$ cat config.mk
export PLATFORM = ihp-sg13g2
export DESIGN_NAME = rob_commit
export DESIGN_NICKNAME = d
export VERILOG_FILES = /design/src/rtl/rob_commit.sv
export SDC_FILE = /design/constraint.sdc
export NUM_CORES = 1
export LEC_CHECK = 0
export BUFFER_PORTS_ARGS = -buffer_cell sg13g2_buf_2
export CORE_MARGIN = 35
export CORE_UTILIZATION = 30
export DETAILED_ROUTE_END_ITERATION = 7
export GPL_TIMING_DRIVEN = 1
export PLACE_DENSITY = 0.53
export SLEW_MARGIN = 10
export SYNTH_ARGS = -nofsm -noshare
export SYNTH_HDL_FRONTEND = slang
export SYNTH_SLANG_ARGS = --single-unit
$ cat constraint.sdc
create_clock -name clk_i -period 2.4 [get_ports clk_i]
set_input_delay 0.12 -clock clk_i [delete_from_list [all_inputs] [get_ports clk_i]]
set_output_delay 0.12 -clock clk_i [all_outputs]
set_load 0.005 [all_outputs]
$ cat src/rtl/rob_commit.sv
// rob_commit: in-order retirement buffer that feeds the register-file write port.
//
// Dispatch allocates entries in program order and receives the tail pointer
// as its tag. Execution units complete entries by tag, in any order. The head
// entry retires when it is done, at most one entry per cycle, and drives the
// register-file write port. flush_i discards every entry in flight.
//
// Ports
//   clk_i, rst_ni             clock (rising edge), async active-low reset
//   alloc_valid_i/alloc_rd_i  dispatch request and its destination register
//   alloc_ready_o/alloc_tag_o buffer not full / tag granted (tail pointer)
//   cmpl_valid_i/_tag_i/_data_i  execution result for an entry
//   flush_i                   synchronous squash of all entries
//   commit_o                  head entry retires this cycle
//   rf_wr_en_o/_addr_o/_data_o   register-file write port (rd=0 never writes)
//   count_o, empty_o          occupancy
//
// Per-entry state
//   state   | meaning
//   FREE    | slot unused
//   PENDING | allocated, waiting for its result
//   DONE    | result captured, waiting to retire from the head
module rob_commit #(
    parameter int  DEPTH = 8,
    parameter int  XLEN  = 32,
    localparam int TAG_W = $clog2(DEPTH)
) (
    input  logic             clk_i,
    input  logic             rst_ni,
    input  logic             alloc_valid_i,
    input  logic [4:0]       alloc_rd_i,
    output logic             alloc_ready_o,
    output logic [TAG_W-1:0] alloc_tag_o,
    input  logic             cmpl_valid_i,
    input  logic [TAG_W-1:0] cmpl_tag_i,
    input  logic [XLEN-1:0]  cmpl_data_i,
    input  logic             flush_i,
    output logic             commit_o,
    output logic             rf_wr_en_o,
    output logic [4:0]       rf_wr_addr_o,
    output logic [XLEN-1:0]  rf_wr_data_o,
    output logic [TAG_W:0]   count_o,
    output logic             empty_o
);

    localparam logic [1:0] ST_FREE    = 2'b00;
    localparam logic [1:0] ST_PENDING = 2'b01;
    localparam logic [1:0] ST_DONE    = 2'b10;

    localparam logic [TAG_W-1:0] TAG_ONE = TAG_W'(1);
    localparam logic [TAG_W:0]   CNT_ONE = (TAG_W + 1)'(1);
    localparam logic [TAG_W:0]   CNT_MAX = (TAG_W + 1)'(DEPTH);

    logic [1:0]       state_q [DEPTH];
    logic [4:0]       rd_q    [DEPTH];
    logic [XLEN-1:0]  data_q  [DEPTH];
    logic [TAG_W-1:0] head_q;
    logic [TAG_W-1:0] tail_q;
    logic [TAG_W:0]   count_q;

    logic head_valid;
    logic head_done;
    logic alloc_fire;
    logic cmpl_hit;

    assign head_valid = (state_q[head_q] != ST_FREE);
    assign head_done  = (state_q[head_q] == ST_DONE);

    // Readiness looks only at the registered count, so a retirement in the
    // same cycle never opens a slot for allocation until the next cycle.
    assign alloc_ready_o = (count_q != CNT_MAX);
    assign alloc_tag_o   = tail_q;
    assign alloc_fire    = alloc_valid_i & alloc_ready_o & ~flush_i;

    // Only a PENDING entry accepts a result: late results to free slots and
    // duplicate results to finished entries are dropped (first result wins).
    assign cmpl_hit = cmpl_valid_i & (state_q[cmpl_tag_i] == ST_PENDING) & ~flush_i;

    assign commit_o     = head_done & ~flush_i;
    assign rf_wr_en_o   = commit_o & (rd_q[head_q] != 5'd0);
    assign rf_wr_addr_o = head_valid ? rd_q[head_q]   : 5'd0;
    assign rf_wr_data_o = head_valid ? data_q[head_q] : '0;

    assign count_o = count_q;
    assign empty_o = (count_q == '0);

    // The alloc, completion and commit writes below can never hit the same
    // slot in one cycle: they target FREE, PENDING and DONE entries
    // respectively.
    always_ff @(posedge clk_i or negedge rst_ni) begin
        if (!rst_ni) begin
            for (int i = 0; i < DEPTH; i++) begin
                state_q[i] <= ST_FREE;
                rd_q[i]    <= 5'd0;
                data_q[i]  <= '0;
            end
            head_q  <= '0;
            tail_q  <= '0;
            count_q <= '0;
        end else if (flush_i) begin
            for (int i = 0; i < DEPTH; i++) begin
                state_q[i] <= ST_FREE;
            end
            head_q  <= '0;
            tail_q  <= '0;
            count_q <= '0;
        end else begin
            if (alloc_fire) begin
                state_q[tail_q] <= ST_PENDING;
                rd_q[tail_q]    <= alloc_rd_i;
                tail_q          <= tail_q + TAG_ONE;
            end
            if (cmpl_hit) begin
                state_q[cmpl_tag_i] <= ST_DONE;
                data_q[cmpl_tag_i]  <= cmpl_data_i;
            end
            if (commit_o) begin
                state_q[head_q] <= ST_FREE;
                head_q          <= head_q + TAG_ONE;
            end
            case ({alloc_fire, commit_o})
                2'b10:   count_q <= count_q + CNT_ONE;
                2'b01:   count_q <= count_q - CNT_ONE;
                default: count_q <= count_q;
            endcase
        end
    end

endmodule

Yosys cells after proc, flatten, opt, wreduce, memory -nomap -nowiden --
Cells that the tools add are included.
Word-level totals: output and inout bits 48, register bits after elaboration 322, input bits 45
Operators by class: eq/ne operators 5, $lt $le $gt $ge 6, add/sub/neg operators 4, muxes and demuxes 38, reduce and logical (&&, ||, !) cells 11, bitwise operators 18
Operator list (number):
- $bwmux W256 | 1
- $mux W32 | 4
- $bmux W32 S3 | 1
- $demux W32 S3 | 1
- $mux W16 | 6
- $bwmux W40 | 1
- $mux W5 | 4
- $demux W2 S3 | 3
- $and A16 B16 Y16 | 1
- $and A8 B8 Y8 | 2
- $not A16 Y16 | 1
- $not A8 Y8 | 2
- $or A8 B8 Y8 | 2
- $bmux W5 S3 | 1
- $demux W5 S3 | 1
- $mux W2 | 7
- $bmux W2 S3 | 2
- $ge A4 B4 Y1 const B | 3
- $lt A4 B1 Y1 const B | 3
- $mux W3 | 4
- $not A3 Y4 | 3
- $pmux W4 S2 | 1
- $add A3 B1 Y3 const B | 2
- $and A1 B1 Y1 | 6
- other kinds (13) | 20

Longest topological paths before layout --
Gate-level depths: netlist of run 1.
depth after elaboration 15, gate-level depth with buffers 9

Worst setup path before layout of run 1 --
No wires, ideal clock.
path type input -> register, start point in cmpl_tag_i[0], end point reg state_q[13] (netlist bit), data arrival time 1129 ps, library setup time 138 ps, slack 1133 ps, path buffers 4, stages 9, cells stage by stage buf_8 mux2_1 a221oi_1 and3_1 buf_2 nand3_1 buf_8 buf_16 a221oi_1
On the way: cells in the longest elaborated chain, start to end 12
Ends and longest elaborated chain:
- from (decl) | line 35 | input logic [TAG_W-1:0] cmpl_tag_i,
- $not A3 Y4 (not written as such) * | line 77, 114
- $bmux W2 S3 | line 77 | assign cmpl_hit = cmpl_valid_i & (state_q[cmpl_tag_i] == ST_PENDING) & ~flush_i;
- $mux W2 (not written as such) (2 in series) | line 77
- $eq A2 B1 Y1 | line 77
- $and A1 B1 Y1 (2 in series) | line 77
- $mux W16 * | line 113 | if (cmpl_hit) begin
- $mux W16 * | line 100 | end else if (flush_i) begin
- $and A16 B16 Y16 (no line)
- $mux W16 * | line 117 | if (commit_o) begin
- $mux W16 * | line 100
- to (signal, indexed assignment) | line 102 | state_q[i] <= ST_FREE;
- to (signal, indexed assignment) | line 109 | state_q[tail_q] <= ST_PENDING;
- to (signal, indexed assignment) | line 118 | state_q[head_q] <= ST_FREE;
- to (decl) | line 54 | logic [1:0] state_q [DEPTH];
Mark *: on every way between the ends. The rest lies on a longest branch, timed or not. The select of a mux whose other input is x is not followed. A chain may end at the register's enable or synchronous reset.

Worst setup path in the final report of run 1 --
start point reg head_q[0], end point out rf_wr_en_o
On the way: cells in the longest elaborated chain, start to end 7
Ends and longest elaborated chain:
- from (decl) | line 57 | logic [TAG_W-1:0] head_q;
- from (signal assigned) | line 119 | head_q <= head_q + TAG_ONE;
- $not A3 Y4 (not written as such) * | line 67, 80
- $bmux W2 S3 | line 67 | assign head_done = (state_q[head_q] == ST_DONE);
- $mux W2 (not written as such) (2 in series) | line 67
- $eq A2 B2 Y1 | line 67
- $and A1 B1 Y1 | line 79 | assign commit_o = head_done & ~flush_i;
- $and A1 B1 Y1 * | line 80 | assign rf_wr_en_o = commit_o & (rd_q[head_q] != 5'd0);
- to (decl) | line 39 | output logic rf_wr_en_o,
Marks and branches as above.

==> results of run 1 <==
[Yosys cell counts (2+ instances only)]
library cell,count
nor2_1,18
and2_1,14
nand2_1,14
buf_16,24
or2_1,5
a221oi_1,15
a22oi_1,133
nand3_1,21
buf_4,8
dfrbpq_1,322
nor3_1,2
nand4_1,36
mux2_1,319
and3_1,7
xnor2_1,4
a21oi_1,9
o21ai_1,7
nor2b_1,47
and4_1,3
buf_1,80
mux4_1,7
xor2_1,2
buf_2,23
inv_1,15
buf_8,2
nand2b_1,8
[registers in the layout (all words and copies together) (netlist names)]
register / flops
alloc_tag_o: 3
data_q: 256
count_o: 4
state_q: 16
head_q: 3
rd_q: 40
[cell families (layout without fill, tap and decap cells)]
family	Yosys count	after routing	synth area share, %
compound gates	166	166	6.66
xor+xnor	6	6	0.316
buf+inv	152	354	7.71
flops	322	322	57.3
mux	326	326	22.0
simple gates	176	176	5.99
[per-stage QoR]
step | instance area, µm² | cells | power, µW
after floorplan | 27500 | 1148 | 8160
after global placement | 27900 | 1291 | 8410
after detailed placement | 27900 | 1291 | 8410
after CTS | 30600 | 1350 | 13600
after global routing | 30600 | 1350 | 13900
final | 30600 | 1350 | 13600
[placed cells by master, fill, tap and decap left out, types with 2 or more instances in the layout]
cell      instances
and2_1           14
xor2_1            2
dfrbpq_1        322
nand4_1          36
nor3_1            2
and3_1            7
xnor2_1           4
mux4_1            7
inv_1            15
buf_16           58
nand2_1          14
buf_4            13
nor2_1           18
a221oi_1         15
or2_1             5
and4_1            3
o21ai_1           7
nand3_1          21
a22oi_1         133
mux2_1          319
buf_1           149
buf_2           111
a21oi_1           9
nand2b_1          8
buf_8             7
nor2b_1          47
[area by class of cell]
class | instances | share of cell area [%]
multi-input combinational | 674 | 31.5
inverter | 15 | 0.267
sequential | 322 | 51.6
timing repair buffer | 281 | 8.04
clock buffer | 58 | 8.60
[report_power, final]
part,internal [µW],switching [µW]
clock network,3510,1720
registers,7660,105
logic,302,285
[final timing paths]
check | to | startpoint | depth (start not counted) | slack (ns)
min in group asynchronous | data_q[136] | rst_ni | 2 | 0.34
max reg2reg | data_q[3] | state_q[7] | 6 | 0.53
max in group asynchronous | data_q[14] | rst_ni | 4 | 1.42
min reg2reg | rd_q[20] | rd_q[20] | 1 | 0.31
max | rf_wr_en_o | head_q[0] | 9 | 0.25
min | rd_q[5] | alloc_rd_i[0] | 2 | 0.09
[metal layers]
| layer | up-vias | GRT usage, % | share of wire [%] |
|---|---|---|---|
| Metal1 | 4855 | - | - |
| Metal2 | 4793 | 12.1 | 48 |
| Metal3 | 102 | 10.4 | 51 |
| Metal4 | 2 | 0.0362 | 0.97 |
| Metal5 | - | 0 | 0.013 |
[what timing repair did]
item	in CTS	in global routing
hold endpoints to repair	1	0
setup buffers	0	0
hold buffers	1	0
[worst max-delay path, cell delays in order (launching register included)]
cell and delay, ns:
dfrbpq_1 0.25, buf_1 0.21, buf_1 0.22, buf_1 0.19
mux2_1 0.19, mux2_1 0.12, a221oi_1 0.21, and4_1 0.19
a21oi_1 0.08, buf_2 0.10
==> impl_metrics.yaml, run 1 <==
critical_path:
  crit_arrival_ns: 2.03
  worstPathRequired_ns: 2.28
  worstPathMaxFanout: 8
  cp-start-kind: "register"
  path_class: "reg2out"
  endpoint_kind: "output port"
clock_tree:
  clk_path_buf_depth: 3
  cts.sinks: 322
  path_clk_slew_ns: 0.02
  ctsResizeCount: 0
  cts_tree: "built"
  cts-htree-levels: 3
  cts-root-buf: "buf_16"
  cts_buffers: 50
  clk_latency_ns: 0.28
detailed_routing:
  dr_wl_metal3_um: 31100
  dr_wl_metal4_um: 591
  metal2Wirelength_um: 29200
  drt-pass1-iter-count: 4
  drtAntennaViolNets: 0
  via_per_inst: 7.22
  detail_route.iter0.violations: 388
  drc: 0
  routedWlPerCell_um: 45.0
  via_count: 9752
  totalWireLength_um: 60800
timing:
  finalMaxSlewViolations: 0
  hold_viol_final: 0
  maxSlewHeadroom_pct: 74.9
  setup_tns_ns: 0
  worst_pin_slew_ns: 0.629
  min_period_over_period_pct: 89.8
  setup_viol: 0
  holdWs_ns: 0.0933
  rsz0062_at_grt: "no"
  skew_ns: 0.00960
  max_freq_mhz: 464
  min_period_ns: 2.15
  fin_ws_ns: 0.245
  drv_fanout: 0
run_status:
  status: "finished, final reports clean"
logic_synthesis:
  syn_nets: 1193
  synth_warnings: 1
  synth-seq-cells: 322
  synth.area.top_cells: "dfrbpq_1, mux2_1, a22oi_1"
  yosysUniqueCellTypes: 29
  synth.avg_cell_area_um2: 24.0
  yosysSeqAreaShare_pct: 57.3
  ys.flop_type: "dfrbpq_1"
  synthCells: 1148
  synth_top_area_share_pct: 57.3
  netlist.top_cell.by_area: "dfrbpq_1"
  synth_area_mm2: 0.0275
global_routing:
  antenna_found_initial: 0
  grt_max_degree: 9
  grt_util_all_layers_pct: 5.62
  grt_overflow: 0
  grt_pass1_vias: 10900
  grt_pass1_wl_um: 88700
layout:
  area_growth_pct: 11.1
  nFillCells: 5552
  multi_input_comb_area_mm2: 0.00963
  final_util_pct: 33.9
  antenna_cells: 0
  drive_above_1_share_pct: 14.1
  final_nets: 1389
  register_area_mm2: 0.0158
floorplan:
  nWellTaps: 0
  num_rows: 79
  die_area_mm2: 0.139
  die_w_um: 373
  core_area_mm2: 0.0903
  ioPinCount: 93
  initial_core_util_pct: 30.5
  die_y_um: 373
flow_run:
  timing.max_cap.violations: 0
power_and_ir_drop:
  powerDensity_mw_per_mm2: 444
  p_leak_uw: 3.96
  max-vdd-ir-drop_uv: 7760
placement:
  gp_congestion: 0.501
  portBuffers: 92
  dp_slack_ns: 0.458
  hpwl_um: 44500
hold_path:
  hold_path.class: "in2reg"
No activity file was read; power rests on OpenSTA's default activity.
==> run 2, diff against run 1 <==
CORE_UTILIZATION = 50   (was 30)
PLACE_DENSITY = 0.77   (was 0.53)
==> impl_metrics.yaml, run 2 (same netlist as run 1, synthesis figures left out) <==
timing:
  min_period_over_period_pct: 93.9
  rsz0062_at_grt: "no"
  min_period_ns: 2.25
  finalMaxSlewViolations: 0
  hold_viol_final: 0
  drv_fanout: 0
  setup_viol: 0
  holdWs_ns: 0.0447
  maxSlewHeadroom_pct: 75.6
  setup_tns_ns: 0
  max_freq_mhz: 444
  worst_pin_slew_ns: 0.613
  skew_ns: 0.0127
floorplan:
  ioPinCount: 93
  die_w_um: 305
  core_area_mm2: 0.0540
  num_rows: 61
  nWellTaps: 0
  initial_core_util_pct: 51.0
  die_y_um: 305
  die_area_mm2: 0.0928
detailed_routing:
  totalWireLength_um: 54300
  routedWlPerCell_um: 40.6
  detail_route.iter0.violations: 564
  via_count: 9797
  drt-pass1-iter-count: 4
  drc: 0
  drtAntennaViolNets: 0
  via_per_inst: 7.33
global_routing:
  grt_pass1_vias: 10800
  busiest_layer: "Metal2"
  grt_max_degree: 9
  grt_overflow: 0
  grt_pass1_wl_um: 82200
  grtUsagemetal3_pct: 12.9
  grt.metal2_usage_pct: 17.1
  grt_util_all_layers_pct: 7.44
  antenna_found_initial: 0
  grt.metal4_usage_pct: 0.0495
critical_path:
  worstPathMaxFanout: 8
  slowest_stage: "nor2_1"
  endpoint_kind: "output port"
  cpMostUsedCell: "buf_1"
  worst_r2r_startpoint: "head_q[0]"
  max_stage_delay_ns: 0.47
  path_cells: "buf_1 > or2_1 > nor2_1 > buf_8 > buf_1 > a22oi_1 > nand4_1 > nor2b_1 > buf_2"
  worstPathRequired_ns: 2.28
  crit_arrival_ns: 2.13
  cp-start-kind: "register"
  path_class: "reg2out"
  startpoint: "head_q[1]"
power_and_ir_drop:
  max-vdd-ir-drop_uv: 6040
  intPower_uw: 11200
  powerDensity_mw_per_mm2: 436
  p_leak_uw: 1.73
  p_clk_share_pct: 36.6
  p_seq_share_pct: 59.0
  switching_share_pct: 15.0
  p_sw_uw: 1980
  combPwrFrac_pct: 4.4
clock_tree:
  cts_buffers: 50
  cts-htree-levels: 3
  clk_latency_ns: 0.32
  cts_tree: "built"
  path_clk_slew_ns: 0.03
  cts-root-buf: "buf_8"
  clk_path_buf_depth: 3
  cts.sinks: 322
flow_run:
  timing.max_cap.violations: 0
layout:
  area_growth_pct: 9.68
  final_nets: 1376
  antenna_cells: 0
  drive_above_1_share_pct: 13.7
  layout_common_cells: "dfrbpq_1, mux2_1, buf_1"
  final_common_cell: "dfrbpq_1"
  nFillCells: 2631
  largest_reg_flops: 256
  regMostFlops: "data_q"
  reg_top3: "data_q x256, rd_q x40, state_q x16"
placement:
  portBuffers: 92
  gp_congestion: 0.500
  hpwl_um: 39700
hold_path:
  hold_path.class: "in2reg"
  min_from: "cmpl_data_i[4]"
run_status:
  status: "finished, final reports clean"
[run 2: cell count changes in the layout (fill, tap and decap cells not counted)]
cell	previous run	this run
buf_8	7	13
nor2b_2	1	2
buf_16	58	49
buf_1	149	145
buf_4	13	6
buf_2	111	112
nor2b_1	47	46
[run 2: timing repair]
item / CTS / global route
hold buffers: 1 / 0
endpoints found under the setup margin: 0 / 1
gates resized for setup: 0 / 1
setup buffers: 0 / 0
hold endpoints to repair: 2 / 0
[run 2: worst paths after layout]
path,to,slack (ns),cells past startpoint
max in group asynchronous,data_q[110],1.54,4
worst min-delay path,data_q[164],0.04,2
worst max register to register,state_q[11],0.54,8
worst min register to register,rd_q[22],0.31,1
worst max-delay path,rf_wr_data_o[29],0.15,9
min in group asynchronous,data_q[201],0.21,2
[run 2: power groups by stage]
stage	sequential [µW]	clock (µW)	combinational, µW
after floorplan	7790	0	370
after global placement	7820	0	558
after detailed placement	7820	0	572
after CTS	7760	4830	581
after global routing	7780	5000	632
final	7760	4820	579
[run 2: through the flow]
stage / area, µm² / power, µW / worst slack, ns / utilization, % / std cells
6_report: 30200 / 13200 / 0.145 / 55.9 / 1337
5_1_grt: 30200 / 13400 / 0.00319 / 55.9 / 1337
4_1_cts: 30200 / 13200 / 0.141 / 55.9 / 1337
3_5_place_dp: 27700 / 8390 / 0.492 / 51.4 / 1278
3_3_place_gp: 27700 / 8370 / 0.495 / 51.4 / 1278
2_1_floorplan: 27500 / 8160 / 1.13 / - / 1148
[run 2: cell type report]
type,count,area (µm²),area share [%]
Clock buffer,58,2430,8.07
Sequential cell,322,15800,52.3
Inverter,15,81.6,0.270
Timing Repair Buffer,268,2270,7.51
Multi-Input combinational cell,674,9630,31.9
[run 2: critical path: cells and delay by family, from the launching register on]
family                 cells  cell delay [ns]
AND/OR/NAND/NOR            4             0.80
flip-flops                 1             0.22
buffers and inverters      4             0.67
AO/OA/AOI/OAI              1             0.13
[run 2: layer usage]
metal | vias to the layer above | wire [µm] | part of all wire [%]
Metal5 | - | 23 | 0.042
Metal4 | 2 | 844 | 1.6
Metal3 | 150 | 26100 | 48
Metal2 | 4833 | 27300 | 50
Metal1 | 4812 | - | -
==> run 3, diff against run 2 <==
CORE_UTILIZATION = 60   (was 50)
GPL_ROUTABILITY_DRIVEN = 0   (was default)
PLACE_DENSITY = 0.89   (was 0.77)
==> impl_metrics.yaml, run 3 (same netlist as run 1, synthesis figures left out) <==
detailed_routing:
  drt-pass1-iter-count: 5
  dr_wl_metal3_um: 25200
  metal2Wirelength_um: 27700
  dr_wl_metal4_um: 2260
  via_count: 10200
  routedWlPerCell_um: 41.5
  detail_route.iter0.violations: 701
  drtAntennaViolNets: 0
  totalWireLength_um: 55400
  via_per_inst: 7.66
  drc: 0
layout:
  final_common_cell: "dfrbpq_1"
  final_util_pct: 67.8
  nFillCells: 1746
  fin_cells: 1333
  regMostFlops: "data_q"
  register_area_mm2: 0.0158
  largest_reg_flops: 256
  multi_input_comb_area_mm2: 0.00965
  area_growth_pct: 9.56
  antenna_cells: 0
  drive_above_1_share_pct: 14.3
  reg_top3: "data_q x256, rd_q x40, state_q x16"
  layout_common_cells: "dfrbpq_1, mux2_1, buf_1"
  final_nets: 1372
critical_path:
  worst_r2r_startpoint: "head_q[1]"
  crit_arrival_ns: 2.12
  path_cells: "buf_2 > buf_1 > and2_1 > buf_2 > buf_1 > a22oi_1 > nand4_1 > nor2b_1 > buf_2"
  worstPathMaxFanout: 8
  startpoint: "head_q[0]"
  cp-start-kind: "register"
  slowest_stage: "dfrbpq_1"
  max_stage_delay_ns: 0.29
  r2r-end: "state_q[4]"
  path_class: "reg2out"
  rrSetupSlack_ns: 0.42
  r2r_cells: 8
  worstPathRequired_ns: 2.28
  cpMostUsedCell: "buf_2"
  endpoint_kind: "output port"
run_status:
  status: "finished, final reports clean"
timing:
  maxSlewHeadroom_pct: 73.1
  max_freq_mhz: 447
  worst_pin_slew_ns: 0.673
  min_period_over_period_pct: 93.3
  setup_viol: 0
  min_period_ns: 2.24
  setup_tns_ns: 0
  drv_fanout: 0
  hold_viol_final: 0
  skew_ns: 0.00903
  rsz0062_at_grt: "no"
  fin_ws_ns: 0.161
  finalMaxSlewViolations: 0
flow_run:
  timing.max_cap.violations: 0
floorplan:
  core_area_mm2: 0.0445
  ioPinCount: 93
  die_area_mm2: 0.0808
  initial_core_util_pct: 61.8
  die_w_um: 284
  num_rows: 55
  nWellTaps: 0
  die_y_um: 284
power_and_ir_drop:
  p_leak_uw: 1.16
  powerDensity_mw_per_mm2: 437
  max-vdd-ir-drop_uv: 4740
hold_path:
  hold_depth: 2
  min_from: "cmpl_data_i[29]"
  hold_end: "data_q[29]"
  hold_path.class: "in2reg"
global_routing:
  grt_overflow: 0
  antenna_found_initial: 0
  grt_util_all_layers_pct: 8.77
  grt_pass1_vias: 10700
  grt_max_degree: 9
  grt_pass1_wl_um: 83200
clock_tree:
  clk_path_buf_depth: 3
  cts-root-buf: "buf_8"
  cts_buffers: 50
  path_clk_slew_ns: 0.03
  postCtsSetupBuffers: 0
  cts-htree-levels: 3
  cts_tree: "built"
  cts.sinks: 322
  clk_latency_ns: 0.32
placement:
  hpwl_um: 39200
  dp_slack_ns: 0.441
  place_inst: 1274
  portBuffers: 92
[run 3: worst max path at each step]
stage / endpoint / cells past startpoint
after global placement: rf_wr_data_o[24] / 8
final: rf_wr_data_o[10] / 9
after CTS: rf_wr_data_o[30] / 8
after global routing: rf_wr_data_o[4] / 9
after floorplan: state_q[13] / 9
after detailed placement: data_q[112] / 7
[run 3: power by group]
| group | switching, µW | internal, µW |
|---|---|---|
| sequential | 113 | 7660 |
| clock | 1590 | 3220 |
| combinational | 284 | 301 |
[run 3: critical path, delay by kind of cell (launching register included)]
family | cells | cell delay, ns
flops | 1 | 0.29
simple gates | 3 | 0.49
buf+inv | 5 | 0.90
compound gates | 1 | 0.11
[run 3: timing repair]
action / in CTS / in global routing
hold buffers: 1 / 0
setup endpoints to repair: 0 / 21
resized for setup: 0 / 5
endpoints found under the hold margin: 2 / 0
[run 3: stage by stage]
stage	hold slack, ns	total power [µW]	instance area (µm²)
floorplan	0.217	8160	27500
global placement	0.294	8370	27700
detailed placement	0.302	8400	27700
CTS	0.0184	13100	30100
global route	0.0178	13400	30200
finish	0.0510	13200	30200
[run 3: final cells by class]
class                      count  area share, %
timing repair buffer         264           7.36
multi-input combinational    674           32.0
inverter                      15          0.271
clock buffer                  58           8.07
sequential                   322           52.3
[run 3: routing by layer]
metal	up-vias	share of wire [%]	global-route usage [%]
Metal3	358	46	14.2
Metal5	-	0.32	0.0593
Metal2	5013	50	21.1
Metal4	15	4.1	0.409
Metal1	4819	-	-
